### src/rtl/fetch_unit.sv
// fetch_unit: sequential 16-bit instruction fetch with a one-entry skid buffer,
// branch redirect and halt-word detection.
module fetch_unit #(
    parameter int          NS        = 15,
    parameter int          DEPTH     = 64,
    parameter logic [NS:0] RESET_PC  = '0,
    parameter logic [15:0] HALT_WORD = 16'hEFFF
) (
    input  logic        clk,
    input  logic        rst,
    output logic [NS:0] pc_out,
    input  logic [15:0] instr_in,
    input  logic        stall,
    input  logic        branch_taken,
    input  logic [NS:0] branch_target,
    output logic [15:0] instr_out,
    output logic [NS:0] instr_pc,
    output logic        instr_valid,
    output logic        halted
);
    localparam logic [NS:0] SPAN = (NS+1)'(2 * DEPTH);
    localparam logic [NS:0] TWO  = (NS+1)'(2);

    typedef enum logic [1:0] {BOOT, RUN, HALT} state_t;
    state_t state, state_nx;

    logic        fl_v, sk_v;
    logic [NS:0] fl_pc, sk_pc;
    logic [15:0] sk_w;

    logic        accept, ld_v, halt_ld, sk_nx, sk_wr, issue;
    logic [15:0] ld_w;
    logic [NS:0] ld_pc, pc_inc, tgt;

    // The skid always drains ahead of the in-flight word, so fetch order is kept.
    always_comb begin
        accept   = !instr_valid || !stall;
        ld_v     = sk_v || fl_v;
        ld_w     = sk_v ? sk_w : instr_in;
        ld_pc    = sk_v ? sk_pc : fl_pc;
        halt_ld  = accept && ld_v && ld_w == HALT_WORD && !branch_taken;
        sk_nx    = accept ? (sk_v && fl_v) : (sk_v || fl_v);
        sk_wr    = fl_v && (accept == sk_v);
        issue    = !sk_nx && !halt_ld;
        pc_inc   = (pc_out == SPAN - TWO) ? '0 : pc_out + TWO;
        tgt      = (branch_target & ~((NS+1)'(1))) % SPAN;
        state_nx = (state == HALT || halt_ld) ? HALT : RUN;
    end

    always_ff @(posedge clk) begin
        if (rst)
            state <= BOOT;
        else
            state <= state_nx;
    end

    always_ff @(posedge clk) begin
        if (rst) begin
            pc_out      <= RESET_PC;
            instr_out   <= '0;
            instr_pc    <= '0;
            instr_valid <= 1'b0;
            fl_v        <= 1'b0;
            fl_pc       <= '0;
            sk_v        <= 1'b0;
            sk_w        <= '0;
            sk_pc       <= '0;
        end else if (state == HALT) begin
            fl_v <= 1'b0;
            sk_v <= 1'b0;
            if (instr_valid && !stall)
                instr_valid <= 1'b0;
        end else if (branch_taken) begin
            pc_out      <= tgt;
            instr_valid <= 1'b0;
            fl_v        <= 1'b0;
            sk_v        <= 1'b0;
        end else begin
            if (accept) begin
                instr_valid <= ld_v;
                if (ld_v) begin
                    instr_out <= ld_w;
                    instr_pc  <= ld_pc;
                end
            end
            sk_v <= sk_nx;
            if (sk_wr) begin
                sk_w  <= instr_in;
                sk_pc <= fl_pc;
            end
            fl_v <= issue;
            if (issue) begin
                fl_pc  <= pc_out;
                pc_out <= pc_inc;
            end
        end
    end

    assign halted = state == HALT && !instr_valid;
endmodule

### config.mk
export PLATFORM = asap7
export DESIGN_NAME = fetch_unit
export DESIGN_NICKNAME = d
export VERILOG_FILES = /design/src/rtl/fetch_unit.sv
export SDC_FILE = /design/constraint.sdc
export NUM_CORES = 1
export LEC_CHECK = 0
export BUFFER_PORTS_ARGS = -buffer_cell BUFx2_ASAP7_75t_R
export CAP_MARGIN = 20
export CORE_UTILIZATION = 50
export CORNER = BC
export CTS_BUF_LIST = BUFx2_ASAP7_75t_R BUFx4_ASAP7_75t_R BUFx8_ASAP7_75t_R
export CTS_CLUSTER_DIAMETER = 15
export DETAILED_ROUTE_END_ITERATION = 7
export PLACE_DENSITY = 0.73
export RECOVER_POWER = 50
export SYNTH_ARGS = -nofsm -noshare
export SYNTH_HDL_FRONTEND = slang
export SYNTH_SLANG_ARGS = --single-unit
### constraint.sdc
# times in ps, capacitances in fF
create_clock -name clk -period 250 [get_ports clk]
set_input_delay 25 -clock clk [delete_from_list [all_inputs] [get_ports clk]]
set_output_delay 25 -clock clk [all_outputs]
set_load 2 [all_outputs]
==> results_tabular.tex, run 1 <==
\begin{tabular}{lr}
\hline
Metric & Value \\
\hline
\multicolumn{2}{l}{\textbf{Power}} \\
\quad Internal power & 0.800 mW \\
\quad Switching power share of the total & 25.6\% \\
\quad Worst IR drop on VDD & 4.87 mV \\
\quad Leakage power figure & between 40 and 50 nW \\
\quad Share of power burned in the clock network & 30.0\% \\
\quad Power density relative to cell area & 13800 mW/mm2 \\
\quad Comb power frac & roughly an eighth \\
\quad Switching component of the power & around 0.27 mW \\
\quad Sequential share of power & 57.8\% \\
\quad Final Power & 1.08 mW \\
\multicolumn{2}{l}{\textbf{Detailed routing}} \\
\quad Post-route DRC & 0 \\
\quad Number of optimization iterations in the first detailed-route pass & 4 \\
\quad Routed wire length & 1280 um \\
\quad Average via count per standard cell & 7.03 \\
\quad DRC marker count from the first detailed-route iteration & 172 \\
\quad Final routed wire length divided by cell count & 1.84 um \\
\quad Detail Route Antenna Nets & 0 \\
\quad Count of vias placed by the detailed router & 4887 \\
\multicolumn{2}{l}{\textbf{CTS}} \\
\quad Post-CTS setup buffers & 0 \\
\quad Clock transition at the register clock pins on the worst setup and hold paths after CTS & approximately 21 ps \\
\quad Clk buf depth & 2 \\
\quad Total number of clock tree sinks & 97 \\
\quad TritonCTS clock tree & done \\
\quad Clk Latency, worst-skew pair & approximately 50 ps \\
\quad CTS Buf Count & 9 \\
\quad CTS HTree Levels & 3 \\
\quad CTS Root Cell & BUFx4\_ASAP7\_75t\_R \\
\multicolumn{2}{l}{\textbf{STA}} \\
\quad Setup violations, final & 0 \\
\quad WHS & 4.18 ps \\
\quad Setup\_tns & 0 ps \\
\quad Count of pins over their slew limit & 0 \\
\quad Post-route minimum period & 237 ps \\
\quad Final critical-path share of the clock period & 94.7\% \\
\quad Remaining max-slew budget at the tightest pin & 69.7\% \\
\quad Setup repair after global routing missed its margin & no \\
\quad Maximum operating frequency & 4220 MHz \\
\quad Slew of the pin with the lowest slew margin & 97.0 ps \\
\quad Final Hold Vio Count & 0 \\
\quad Worst clock skew & roughly 3.5 ps \\
\multicolumn{2}{l}{\textbf{Synthesis}} \\
\quad Largest cells by area after synthesis & DFFHQNx1\_ASAP7\_75t\_R, OA211x2\_ASAP7\_75t\_R, NAND2x1\_ASAP7\_75t\_R, AOI211x1\_ASAP7\_75t\_R, INVx1\_ASAP7\_75t\_R \\
\quad Total number of yosys warnings & 1 \\
\quad Fraction of registers with async set/reset & 0\% \\
\quad FF+latch count, synth & 97 \\
\quad Most used flip-flop cell after synthesis & DFFHQNx1\_ASAP7\_75t\_R \\
\quad Post-Synthesis Mean Instance Area & 0.131 um2 \\
\quad Post-synth design cell area & 68.6 um2 \\
\quad Fraction of post-synthesis cell area in the top cell type by area & between 40 and 50\% \\
\quad Gate count of the mapped netlist & 525 \\
\quad Largest area contributor in the synthesized netlist & DFFHQNx1\_ASAP7\_75t\_R \\
\quad Count of distinct cell types in the synthesized netlist & 31 \\
\quad Proportion of synthesized chip area in sequential cells & 41.2\% \\
\multicolumn{2}{l}{\textbf{Finish}} \\
\quad Number of nets in the layout & between 600 and 700 \\
\quad Diodes inserted & 0 \\
\quad Growth of design area from synthesis to finish & 13.6\% \\
\quad Ratio of cells with drive above 1 in the final layout & 39.6\% \\
\quad Final cell count without fillers & between 600 and 700 \\
\multicolumn{2}{l}{\textbf{Critical path}} \\
\quad Critical setup path kind & reg -> reg \\
\quad Arrival time of data at the critical path endpoint & 272 ps \\
\quad Critical path launch point type & flop \\
\quad Crit Reg-Reg Endpoint & pc\_out[11]\$\_SDFFE\_PP0P\_ \\
\quad Largest driver fanout on the critical path & 12 \\
\quad WP data required & 286 ps \\
\quad R2R setup slack & 13 ps \\
\quad Launch point of the worst reg-to-reg path & sk\_v\$\_SDFF\_PP0\_ \\
\quad Count of cells along the worst register-to-register path & 8 \\
\quad Critical path capture point type & flop \\
\multicolumn{2}{l}{\textbf{Global route}} \\
\quad Total global-route track usage & under 10\% \\
\quad Global-route wire length before repair & 2100 um \\
\quad Largest net degree at the start of global routing & 43 \\
\quad Number of global-route vias before repair & $\sim$4600 \\
\quad Total global routing overflow & 0 \\
\multicolumn{2}{l}{\textbf{Floorplanning}} \\
\quad Overall die width & roughly 14 um \\
\quad Die height & roughly 14 um \\
\quad Die ar. & 188 um2 \\
\quad Floorplan row count & 43 \\
\quad Core footprint & 135 um2 \\
\quad Total I/O pin count & 86 \\
\quad Initial core utilization & roughly 50\% \\
\multicolumn{2}{l}{\textbf{Hold path}} \\
\quad Worst hold path type & in -> reg \\
\quad Origin of the worst min-delay path & branch\_target[2] \\
\quad Min-Delay Path Depth & 3 \\
\quad Hold Path End & pc\_out[2]\$\_SDFFE\_PP0P\_ \\
\multicolumn{2}{l}{\textbf{Flow run}} \\
\quad Max-cap violations & 0 \\
\multicolumn{2}{l}{\textbf{Place}} \\
\quad Final weighted congestion in routability-driven placement & around 0.53 \\
\quad Number of placed instances, taps included & 664 \\
\quad Detail Placement HPWL & roughly 930 um \\
\quad Count of input and output buffers & 73 \\
\multicolumn{2}{l}{\textbf{Run status}} \\
\quad Run status & complete, no violations \\
\hline
\end{tabular}
[cells by family after synthesis]
| family | after synthesis | synth area share [%] |
|---|---|---|
| AOI/OAI and AO/OA | 165 | 29.9 |
| and+or+nand+nor | 146 | 19.3 |
| buffers and inverters | 115 | 9.26 |
| DFF | 97 | 41.2 |
| xor gates and xnor gates | 1 | 0.234 |
| other | 1 | 0.0637 |
[cell usage in the layout, fill, tap and decap left out, drive strengths merged]
cell type  synthesis  routed
BUF               40     121
DFFHQN            97      97
OA211             78      78
INV               75      77
NAND2             67      67
AOI211            29      29
AO21              25      25
OR2               24      24
OR3               13      13
NOR2              11      11
AOI21              9       9
AO32               8       8
AND3               7       7
AND4               6       6
OR4                6       6
OA21               6       6
OR5                5       5
OAI21              5       5
AND2               4       4
OA31               2       2
TIELO              1       2
AO221              2       2
XNOR2              1       1
NOR3               1       1
AND5               1       1
NAND3              1       1
AO211              1       1
[final cells by class]
class | count | area, um2
flip-flops and latches | 97 | 28.3
clock buffers | 12 | 1.34
well taps | 86 | 2.51
clock inverters | 2 | 0.175
tie cells | 2 | 0.0875
fillers | 711 | 57.4
inverters | 75 | 3.28
multi-input cells | 312 | 34.0
repair buffers | 109 | 8.35
[cells in the mapped netlist (7+ instances only)]
cell / count
AND3x1_ASAP7_75t_R: 7
AO21x1_ASAP7_75t_R: 24
AO32x1_ASAP7_75t_R: 8
AOI211x1_ASAP7_75t_R: 29
AOI21x1_ASAP7_75t_R: 9
BUFx2_ASAP7_75t_R: 33
DFFHQNx1_ASAP7_75t_R: 97
INVx1_ASAP7_75t_R: 75
NAND2x1_ASAP7_75t_R: 67
NOR2x1_ASAP7_75t_R: 11
OA211x2_ASAP7_75t_R: 78
OR2x2_ASAP7_75t_R: 24
OR3x1_ASAP7_75t_R: 13
[power by group through the flow]
| stage | sequential [mW] | clock, mW | combinational [mW] |
|---|---|---|---|
| after floorplan | 0.644 | 0 | 0.0907 |
| after global placement | 0.644 | 0 | 0.126 |
| after detailed placement | 0.644 | 0 | 0.127 |
| after CTS | 0.622 | 0.324 | 0.133 |
| after global routing | 0.622 | 0.341 | 0.139 |
| final | 0.621 | 0.322 | 0.132 |
[state kept, by name (all words and copies together) (netlist names)]
register,flops
pc_out,15
sk_w,16
sk_pc,15
fl_pc,15
sk_v,1
instr_out,16
instr_valid,1
fl_v,1
state,2
instr_pc,15
[how the worst max path moves through the flow]
stage | start | endpoint | slack [ps] | depth (start not counted)
6_report | sk_v$_SDFF_PP0_ | pc_out[11]$_SDFFE_PP0P_ | 13 | 8
5_1_grt | sk_v$_SDFF_PP0_ | pc_out[11]$_SDFFE_PP0P_ | 6 | 8
4_1_cts | sk_v$_SDFF_PP0_ | pc_out[11]$_SDFFE_PP0P_ | 13 | 8
3_5_place_dp | sk_v$_SDFF_PP0_ | pc_out[4]$_SDFFE_PP0P_ | 14 | 7
3_3_place_gp | sk_v$_SDFF_PP0_ | pc_out[4]$_SDFFE_PP0P_ | 17 | 7
2_1_floorplan | pc_out[2]$_SDFFE_PP0P_ | pc_out[15]$_SDFFE_PP0P_ | 24 | 6
[critical path, stage by stage, from the launching register on]
cell	delay, ps
DFFHQNx1_ASAP7_75t_R	45
BUFx3_ASAP7_75t_R	23
AO21x1_ASAP7_75t_R	20
AO221x1_ASAP7_75t_R	24
AO221x2_ASAP7_75t_R	32
OAI21x1_ASAP7_75t_R	35
BUFx3_ASAP7_75t_R	24
NAND2x1_ASAP7_75t_R	7
AOI21x1_ASAP7_75t_R	9
[through the flow]
step           utilization [%]  worst slack [ps]  cell area [um2]
6_report                  57.6              13.2             78.0
5_1_grt                   57.6              6.41             78.0
4_1_cts                   57.6              13.5             78.0
3_5_place_dp              55.6              14.4             75.3
3_3_place_gp              55.6              17.1             75.3
2_1_floorplan                -              23.8             68.7
[repair_timing]
item | in CTS | in global routing
hold buffers | 16 | 1
resized for setup | 0 | 0
endpoints found under the hold margin | 16 | 1
[per-layer routing]
metal,GRT usage [%],routed length (um),vias to the layer above
M1,-,-,1979
M2,19.8,531,2629
M3,15.5,607,226
M4,2.31,93,53
M5,2.98,45,0
M6,0,0,0
M7,0,0,-
Note: power is estimated with default switching activity, not from simulation.
==> run 2, diff against run 1 <==
--- a/config.mk
+++ b/config.mk
@@ -5,6 +5,7 @@
 export SDC_FILE = /design/constraint.sdc
 export NUM_CORES = 1
 export LEC_CHECK = 0
+export ABC_AREA = 1
 export BUFFER_PORTS_ARGS = -buffer_cell BUFx2_ASAP7_75t_R
 export CAP_MARGIN = 20
 export CORE_UTILIZATION = 50
==> results_tabular.tex, run 2 <==
\begin{tabular}{lr}
\hline
Metric & Value \\
\hline
\multicolumn{2}{l}{\textbf{Critical path}} \\
\quad Crit path from & sk\_v\$\_SDFF\_PP0\_ \\
\quad Arrival time of data at the critical path endpoint & 273 ps \\
\quad Launch point of the worst reg-to-reg path & sk\_v\$\_SDFF\_PP0\_ \\
\quad Largest driver fanout on the critical path & 16 \\
\quad Count of cells along the worst register-to-register path & 11 \\
\quad Critical path launch point type & flop \\
\quad Peak per-stage delay on the critical path & between 50 and 60 ps \\
\quad Top cell by count, worst path & NAND2x1\_ASAP7\_75t\_R \\
\quad Ordered cell list for the critical path & BUFx6f -> NAND2x1 -> OAI21x1 -> NOR2x1 -> NAND2x1 -> NOR2x1 -> AOI21x1 -> NAND2x2 -> BUFx6f -> NAND2x1 -> AOI21x1 \\
\quad Highest-delay cell along the critical path & DFFHQNx2\_ASAP7\_75t\_R \\
\quad WP data required & 286 ps \\
\quad Critical setup path kind & reg -> reg \\
\quad Critical path capture point type & flop \\
\multicolumn{2}{l}{\textbf{STA}} \\
\quad Maximum operating frequency & 4220 MHz \\
\quad Setup violations, final & 0 \\
\quad Worst clock skew & approximately 3.2 ps \\
\quad Final Hold Vio Count & 0 \\
\quad Setup repair after global routing missed its margin & no \\
\quad Count of pins over their slew limit & 0 \\
\quad Post-route minimum period & 237 ps \\
\quad Slew of the pin with the lowest slew margin & 132 ps \\
\quad WHS & 2.75 ps \\
\quad Remaining max-slew budget at the tightest pin & 58.8\% \\
\quad Final critical-path share of the clock period & 94.8\% \\
\quad Worst-case setup margin in the final layout & 13.1 ps \\
\quad Setup\_tns & 0 ps \\
\multicolumn{2}{l}{\textbf{Finish}} \\
\quad Finished Core Util & about 58\% \\
\quad Diodes inserted & 0 \\
\quad Growth of design area from synthesis to finish & 11.7\% \\
\quad Number of nets in the layout & 702 \\
\quad Commonest non-fill, non-tap cells in the layout & DFFHQNx1\_ASAP7\_75t\_R, NAND2x1\_ASAP7\_75t\_R, BUFx2\_ASAP7\_75t\_R, INVx1\_ASAP7\_75t\_R, AOI21x1\_ASAP7\_75t\_R \\
\quad Largest registers & instr\_out (16), sk\_w (16) \\
\quad Final cell count without fillers & 759 \\
\quad Layout Cell Area excl Fill & 83.1 um2 \\
\quad Ratio of cells with drive above 1 in the final layout & 33.4\% \\
\quad Most common cell after layout, fill and taps aside & DFFHQNx1\_ASAP7\_75t\_R \\
\multicolumn{2}{l}{\textbf{Synthesis}} \\
\quad Proportion of synthesized chip area in sequential cells & 38.0\% \\
\quad Largest area contributor in the synthesized netlist & DFFHQNx1\_ASAP7\_75t\_R \\
\quad Most used flip-flop cell after synthesis & DFFHQNx1\_ASAP7\_75t\_R \\
\quad Post-synth design cell area & 74.4 um2 \\
\quad Total number of yosys warnings & 1 \\
\quad Gate count of the mapped netlist & 589 \\
\quad FF+latch count, synth & 97 \\
\quad Count of distinct cell types in the synthesized netlist & 29 \\
\quad Fraction of post-synthesis cell area in the top cell type by area & 38.0\% \\
\quad Commonest cells in the synthesized netlist & DFFHQNx1\_ASAP7\_75t\_R, NAND2x1\_ASAP7\_75t\_R, INVx1\_ASAP7\_75t\_R, AOI21x1\_ASAP7\_75t\_R, NOR2x1\_ASAP7\_75t\_R \\
\quad Post-Synthesis Mean Instance Area & 0.126 um2 \\
\quad Largest cells by area after synthesis & DFFHQNx1\_ASAP7\_75t\_R, NAND2x1\_ASAP7\_75t\_R, AOI21x1\_ASAP7\_75t\_R, OA211x2\_ASAP7\_75t\_R, NOR2x1\_ASAP7\_75t\_R \\
\quad Most common cell in the netlist & DFFHQNx1\_ASAP7\_75t\_R \\
\quad Fraction of registers with async set/reset & 0\% \\
\multicolumn{2}{l}{\textbf{Floorplanning}} \\
\quad Floorplan row count & 44 \\
\quad Core footprint & 144 um2 \\
\quad Initial core utilization & around half \\
\quad Total I/O pin count & 86 \\
\quad Die ar. & 202 um2 \\
\quad Overall die width & 14.2 um \\
\quad Die height & 14.2 um \\
\multicolumn{2}{l}{\textbf{Detailed routing}} \\
\quad M2 routed wirelength after detailed routing & 534 um \\
\quad Routed wire length & 1210 um \\
\quad Post-route DRC & 0 \\
\quad M3 wirelength from detailed routing & 534 um \\
\quad DRC marker count from the first detailed-route iteration & 98 \\
\quad Count of vias placed by the detailed router & 4864 \\
\quad Average via count per standard cell & 6.41 \\
\quad Final routed wire length divided by cell count & 1.60 um \\
\quad Number of optimization iterations in the first detailed-route pass & 4 \\
\quad Detail Route Antenna Nets & 0 \\
\quad Routed length on M4 & 102 um \\
\multicolumn{2}{l}{\textbf{CTS}} \\
\quad TritonCTS clock tree & done \\
\quad Post-CTS setup buffers & 0 \\
\quad Clk buf depth & 2 \\
\quad Post-CTS sizing & 0 \\
\quad Count of hold-fix buffers inserted at cts & 16 \\
\quad CTS Buf Count & 9 \\
\quad Total number of clock tree sinks & 97 \\
\quad CTS HTree Levels & 3 \\
\quad CTS Root Cell & BUFx4\_ASAP7\_75t\_R \\
\quad Clock transition at the register clock pins on the worst setup and hold paths after CTS & about 21 ps \\
\quad Clk Latency, worst-skew pair & 49 ps \\
\multicolumn{2}{l}{\textbf{Global route}} \\
\quad Total global routing overflow & 0 \\
\quad Largest net degree at the start of global routing & 51 \\
\quad Global-route wire length before repair & 2020 um \\
\quad Total global-route track usage & 7.69\% \\
\quad Number of global-route vias before repair & between 4000 and 5000 \\
\multicolumn{2}{l}{\textbf{Power}} \\
\quad Leakage power figure & 52.7 nW \\
\quad Worst IR drop on VDD & 3.88 mV \\
\quad Sequential share of power & around 56\% \\
\quad Power density relative to cell area & 13100 mW/mm2 \\
\quad Share of power burned in the clock network & 30.6\% \\
\quad Switching power share of the total & a little over a quarter \\
\quad Internal power & roughly 0.80 mW \\
\quad Final Power & 1.09 mW \\
\quad Comb power frac & 13.4\% \\
\quad Switching component of the power & 0.287 mW \\
\multicolumn{2}{l}{\textbf{Place}} \\
\quad Placement Setup Slack & 17.5 ps \\
\quad Placed instance area & 80.5 um2 \\
\quad Count of input and output buffers & 73 \\
\quad Final weighted congestion in routability-driven placement & around 0.52 \\
\quad Detail Placement HPWL & 880 um \\
\quad Number of placed instances, taps included & 727 \\
\multicolumn{2}{l}{\textbf{Hold path}} \\
\quad Worst hold path type & in -> reg \\
\quad Origin of the worst min-delay path & branch\_target[3] \\
\quad Min-Delay Path Depth & 4 \\
\multicolumn{2}{l}{\textbf{Run status}} \\
\quad Run status & complete, no violations \\
\multicolumn{2}{l}{\textbf{Flow run}} \\
\quad Max-cap violations & 0 \\
\hline
\end{tabular}
run 2: worst max-delay path, delay by kind of cell (launching register included):
kind / cells / cell delay, ps
AO/OA/AOI/OAI: 3 / 38
buffers and inverters: 2 / 45
flip-flops: 1 / 51
AND/OR/NAND/NOR: 6 / 80
run 2: cell type report:
type	instances	area [um2]
clock buffer	14	1.49
clock inverter	2	0.146
fill	807	61.2
inverter	77	3.50
multi-input combinational	376	39.0
sequential	97	28.3
tap	88	2.57
tie	2	0.0875
timing repair buffer	103	8.08
run 2: power groups by stage:
| stage | Clock [mW] | Sequential [mW] | Combinational, mW |
|---|---|---|---|
| 3_5_place_dp | 0 | 0.635 | 0.142 |
| 3_3_place_gp | 0 | 0.634 | 0.142 |
| 6_report | 0.334 | 0.611 | 0.147 |
| 4_1_cts | 0.338 | 0.612 | 0.148 |
| 5_1_grt | 0.353 | 0.612 | 0.155 |
| 2_1_floorplan | 0 | 0.634 | 0.112 |
run 2: kinds of logic (layout without fill, tap and decap cells):
kind of cell    Yosys count  after routing  synth area share, %
xor+xnor                  4              4                0.862
other cells               1              2               0.0588
simple gates            190            190                 24.9
compound gates          182            182                 26.5
flops                    97             97                 38.0
buf+inv                 115            196                 9.64
run 2: metal layers:
| metal | track usage [%] | vias up | share of wire [%] |
|---|---|---|---|
| M1 | - | 2041 | - |
| M6 | 0 | 0 | 0 |
| M2 | 18.7 | 2577 | 44 |
| M7 | 0 | - | 0 |
| M4 | 2.83 | 52 | 8.4 |
| M5 | 2.43 | 0 | 3.3 |
| M3 | 13.9 | 194 | 44 |
run 2: worst paths after layout:
path	endpoint	slack [ps]
worst max-delay path	fl_pc[7]$_SDFFE_PP0P_	13
worst min-delay path	pc_out[3]$_SDFFE_PP0P_	3
worst max register to register	fl_pc[7]$_SDFFE_PP0P_	13
worst min register to register	instr_out[5]$_SDFFE_PP0P_	36
==> run 3, diff against run 2 <==
--- a/config.mk
+++ b/config.mk
@@ -10,11 +10,12 @@
 export CAP_MARGIN = 20
 export CORE_UTILIZATION = 50
 export CORNER = BC
-export CTS_BUF_LIST = BUFx2_ASAP7_75t_R BUFx4_ASAP7_75t_R BUFx8_ASAP7_75t_R
+export CTS_BUF_LIST = BUFx8_ASAP7_75t_R
 export CTS_CLUSTER_DIAMETER = 15
 export DETAILED_ROUTE_END_ITERATION = 7
 export PLACE_DENSITY = 0.73
 export RECOVER_POWER = 50
+export SETUP_SLACK_MARGIN = 50.0
 export SYNTH_ARGS = -nofsm -noshare
 export SYNTH_HDL_FRONTEND = slang
 export SYNTH_SLANG_ARGS = --single-unit
==> results_tabular.tex, run 3 (synthesized netlist as in run 2, its figures left out) <==
\begin{tabular}{lr}
\hline
Metric & Value \\
\hline
\multicolumn{2}{l}{\textbf{Global route}} \\
\quad Total global routing overflow & 0 \\
\quad Total global-route track usage & 7.90\% \\
\quad Number of global-route vias before repair & 4642 \\
\quad Global-route wire length before repair & 2070 um \\
\quad Largest net degree at the start of global routing & 63 \\
\multicolumn{2}{l}{\textbf{Power}} \\
\quad Leakage power figure & 54.1 nW \\
\quad Internal power & 0.853 mW \\
\quad Share of power burned in the clock network & 33.2\% \\
\quad Power density relative to cell area & between 10000 and 15000 mW/mm2 \\
\quad Sequential share of power & a little over half \\
\quad Comb power frac & between 10\% and 20\% \\
\quad Switching power share of the total & between 20\% and 30\% \\
\quad Worst IR drop on VDD & between 5 and 6 mV \\
\quad Switching component of the power & 0.288 mW \\
\multicolumn{2}{l}{\textbf{STA}} \\
\quad Setup violations, final & 0 \\
\quad Post-route minimum period & $\sim$240 ps \\
\quad Maximum operating frequency & 4150 MHz \\
\quad Setup repair after global routing missed its margin & yes \\
\quad Setup\_tns & 0 ps \\
\quad Final Hold Vio Count & 0 \\
\quad Worst clock skew & 2.73 ps \\
\quad Remaining max-slew budget at the tightest pin & about 57\% \\
\quad Count of pins over their slew limit & 0 \\
\quad Final critical-path share of the clock period & 96.5\% \\
\quad Slew of the pin with the lowest slew margin & 139 ps \\
\multicolumn{2}{l}{\textbf{Critical path}} \\
\quad Count of cells along the worst register-to-register path & 6 \\
\quad Arrival time of data at the critical path endpoint & 273 ps \\
\quad R2R setup slack & 9 ps \\
\quad Critical path launch point type & flop \\
\quad Critical path capture point type & flop \\
\quad Critical setup path kind & reg -> reg \\
\quad Launch point of the worst reg-to-reg path & sk\_v\$\_SDFF\_PP0\_ \\
\quad Crit Reg-Reg Endpoint & sk\_pc[13]\$\_SDFFE\_PP0P\_ \\
\quad Largest driver fanout on the critical path & 62 \\
\quad WP data required & 282 ps \\
\multicolumn{2}{l}{\textbf{Hold path}} \\
\quad Worst hold path type & in -> reg \\
\quad Hold Path End & sk\_w[6]\$\_SDFFE\_PP0P\_ \\
\quad Min-Delay Path Depth & 2 \\
\quad Origin of the worst min-delay path & instr\_in[6] \\
\multicolumn{2}{l}{\textbf{Floorplanning}} \\
\quad Overall die width & 14.2 um \\
\quad Core footprint & 144 um2 \\
\quad Floorplan row count & 44 \\
\quad Die ar. & a little over 200 um2 \\
\quad Initial core utilization & 51.6\% \\
\quad Total I/O pin count & 86 \\
\quad Die height & 14.2 um \\
\multicolumn{2}{l}{\textbf{Detailed routing}} \\
\quad Average via count per standard cell & 6.53 \\
\quad Number of optimization iterations in the first detailed-route pass & 4 \\
\quad Detail Route Antenna Nets & 0 \\
\quad Routed length on M4 & 114 um \\
\quad Final routed wire length divided by cell count & 1.72 um \\
\quad M2 routed wirelength after detailed routing & around 550 um \\
\quad DRC marker count from the first detailed-route iteration & 100 \\
\quad Routed wire length & 1290 um \\
\quad M3 wirelength from detailed routing & 576 um \\
\quad Post-route DRC & 0 \\
\quad Count of vias placed by the detailed router & 4894 \\
\multicolumn{2}{l}{\textbf{Place}} \\
\quad Number of placed instances, taps included & 725 \\
\quad Detail Placement HPWL & 880 um \\
\quad Final weighted congestion in routability-driven placement & around 0.5 \\
\quad Count of input and output buffers & 73 \\
\quad Placed instance area & 80.6 um2 \\
\multicolumn{2}{l}{\textbf{CTS}} \\
\quad CTS Root Cell & BUFx8\_ASAP7\_75t\_R \\
\quad Clk buf depth & 2 \\
\quad Total number of clock tree sinks & 97 \\
\quad Clock transition at the register clock pins on the worst setup and hold paths after CTS & 13 ps \\
\quad Clk Latency, worst-skew pair & between 40 and 50 ps \\
\quad TritonCTS clock tree & done \\
\quad CTS Buf Count & 9 \\
\quad CTS HTree Levels & 3 \\
\quad Count of hold-fix buffers inserted at cts & 0 \\
\multicolumn{2}{l}{\textbf{Flow run}} \\
\quad Max-cap violations & 0 \\
\multicolumn{2}{l}{\textbf{Finish}} \\
\quad Diodes inserted & 0 \\
\quad Growth of design area from synthesis to finish & 12.5\% \\
\quad Number of nets in the layout & 693 \\
\quad Final cell count without fillers & 749 \\
\quad Most common cell after layout, fill and taps aside & DFFHQNx1\_ASAP7\_75t\_R \\
\quad Ratio of cells with drive above 1 in the final layout & 32.5\% \\
\quad Largest registers & instr\_out (16), sk\_w (16) \\
\quad Commonest non-fill, non-tap cells in the layout & DFFHQNx1\_ASAP7\_75t\_R, NAND2x1\_ASAP7\_75t\_R, INVx1\_ASAP7\_75t\_R, BUFx2\_ASAP7\_75t\_R, AOI21x1\_ASAP7\_75t\_R \\
\quad Layout Cell Area excl Fill & 83.7 um2 \\
\multicolumn{2}{l}{\textbf{Run status}} \\
\quad Run status & complete, no violations \\
\hline
\end{tabular}
-- run 3: changes by cell type in the layout (fill, tap and decap cells not counted), sizes merged --
cell,previous run,this run
INV,79,84
BUF,117,102
-- run 3: worst max-delay path by stage --
| stage | endpoint | cells after the start | startpoint |
|---|---|---|---|
| detailed placement | fl_pc[8]$_SDFFE_PP0P_ | 11 | sk_v$_SDFF_PP0_ |
| floorplan | fl_pc[11]$_SDFFE_PP0P_ | 13 | sk_v$_SDFF_PP0_ |
| CTS | fl_pc[14]$_SDFFE_PP0P_ | 11 | sk_v$_SDFF_PP0_ |
| global placement | fl_pc[8]$_SDFFE_PP0P_ | 11 | sk_v$_SDFF_PP0_ |
| global route | sk_pc[10]$_SDFFE_PP0P_ | 6 | sk_v$_SDFF_PP0_ |
| finish | sk_pc[13]$_SDFFE_PP0P_ | 6 | sk_v$_SDFF_PP0_ |
-- run 3: through the flow --
stage / setup WS, ps / power, mW / util (%) / hold slack, ps
after floorplan: 20.2 / 0.747 / - / 35.1
final: 8.77 / 1.14 / 58.0 / 4.88
after CTS: 18.1 / 1.15 / 57.9 / 3.60
after global placement: 16.4 / 0.776 / 55.9 / 36.1
after global routing: 3.84 / 1.17 / 58.0 / 3.34
after detailed placement: 14.4 / 0.777 / 55.9 / 36.2
-- run 3: area by class of cell --
class	instances	area [um2]
timing repair inverter	2	0.175
clock inverter	5	0.219
fill	783	60.7
timing repair buffer	92	7.79
inverter	77	3.54
tap	88	2.57
clock buffer	10	1.75
sequential	97	28.3
multi-input combinational	376	39.3
tie	2	0.0875
-- run 3: layer usage --
layer,track usage (%),part of all wire [%],up-vias
M7,0,0,-
M6,0,0,0
M4,2.45,8.9,47
M1,-,-,2022
M5,2.51,3.2,0
M2,19.2,43,2579
M3,14.5,45,246
-- run 3: critical path, cell delays in order (launching register included) --
cell	delay (ps)
DFFHQNx2_ASAP7_75t_R	52
BUFx6f_ASAP7_75t_R	24
BUFx3_ASAP7_75t_R	18
OA21x2_ASAP7_75t_R	19
NAND2x2_ASAP7_75t_R	7
BUFx3_ASAP7_75t_R	59
OA211x2_ASAP7_75t_R	36
-- run 3: power by group through the flow --
stage          Combinational, mW  Clock (mW)  Sequential [mW]
2_1_floorplan              0.113           0            0.634
3_3_place_gp               0.142           0            0.634
3_5_place_dp               0.143           0            0.635
4_1_cts                    0.147       0.384            0.616
5_1_grt                    0.154       0.399            0.616
6_report                   0.147       0.379            0.616
-- run 3: timing repair --
item	CTS	global route
pin swaps	0	2
cloned	4	2
gates resized for setup	12	3
hold endpoints to repair	0	0
setup buffers	2	1
setup endpoints to repair	64	84
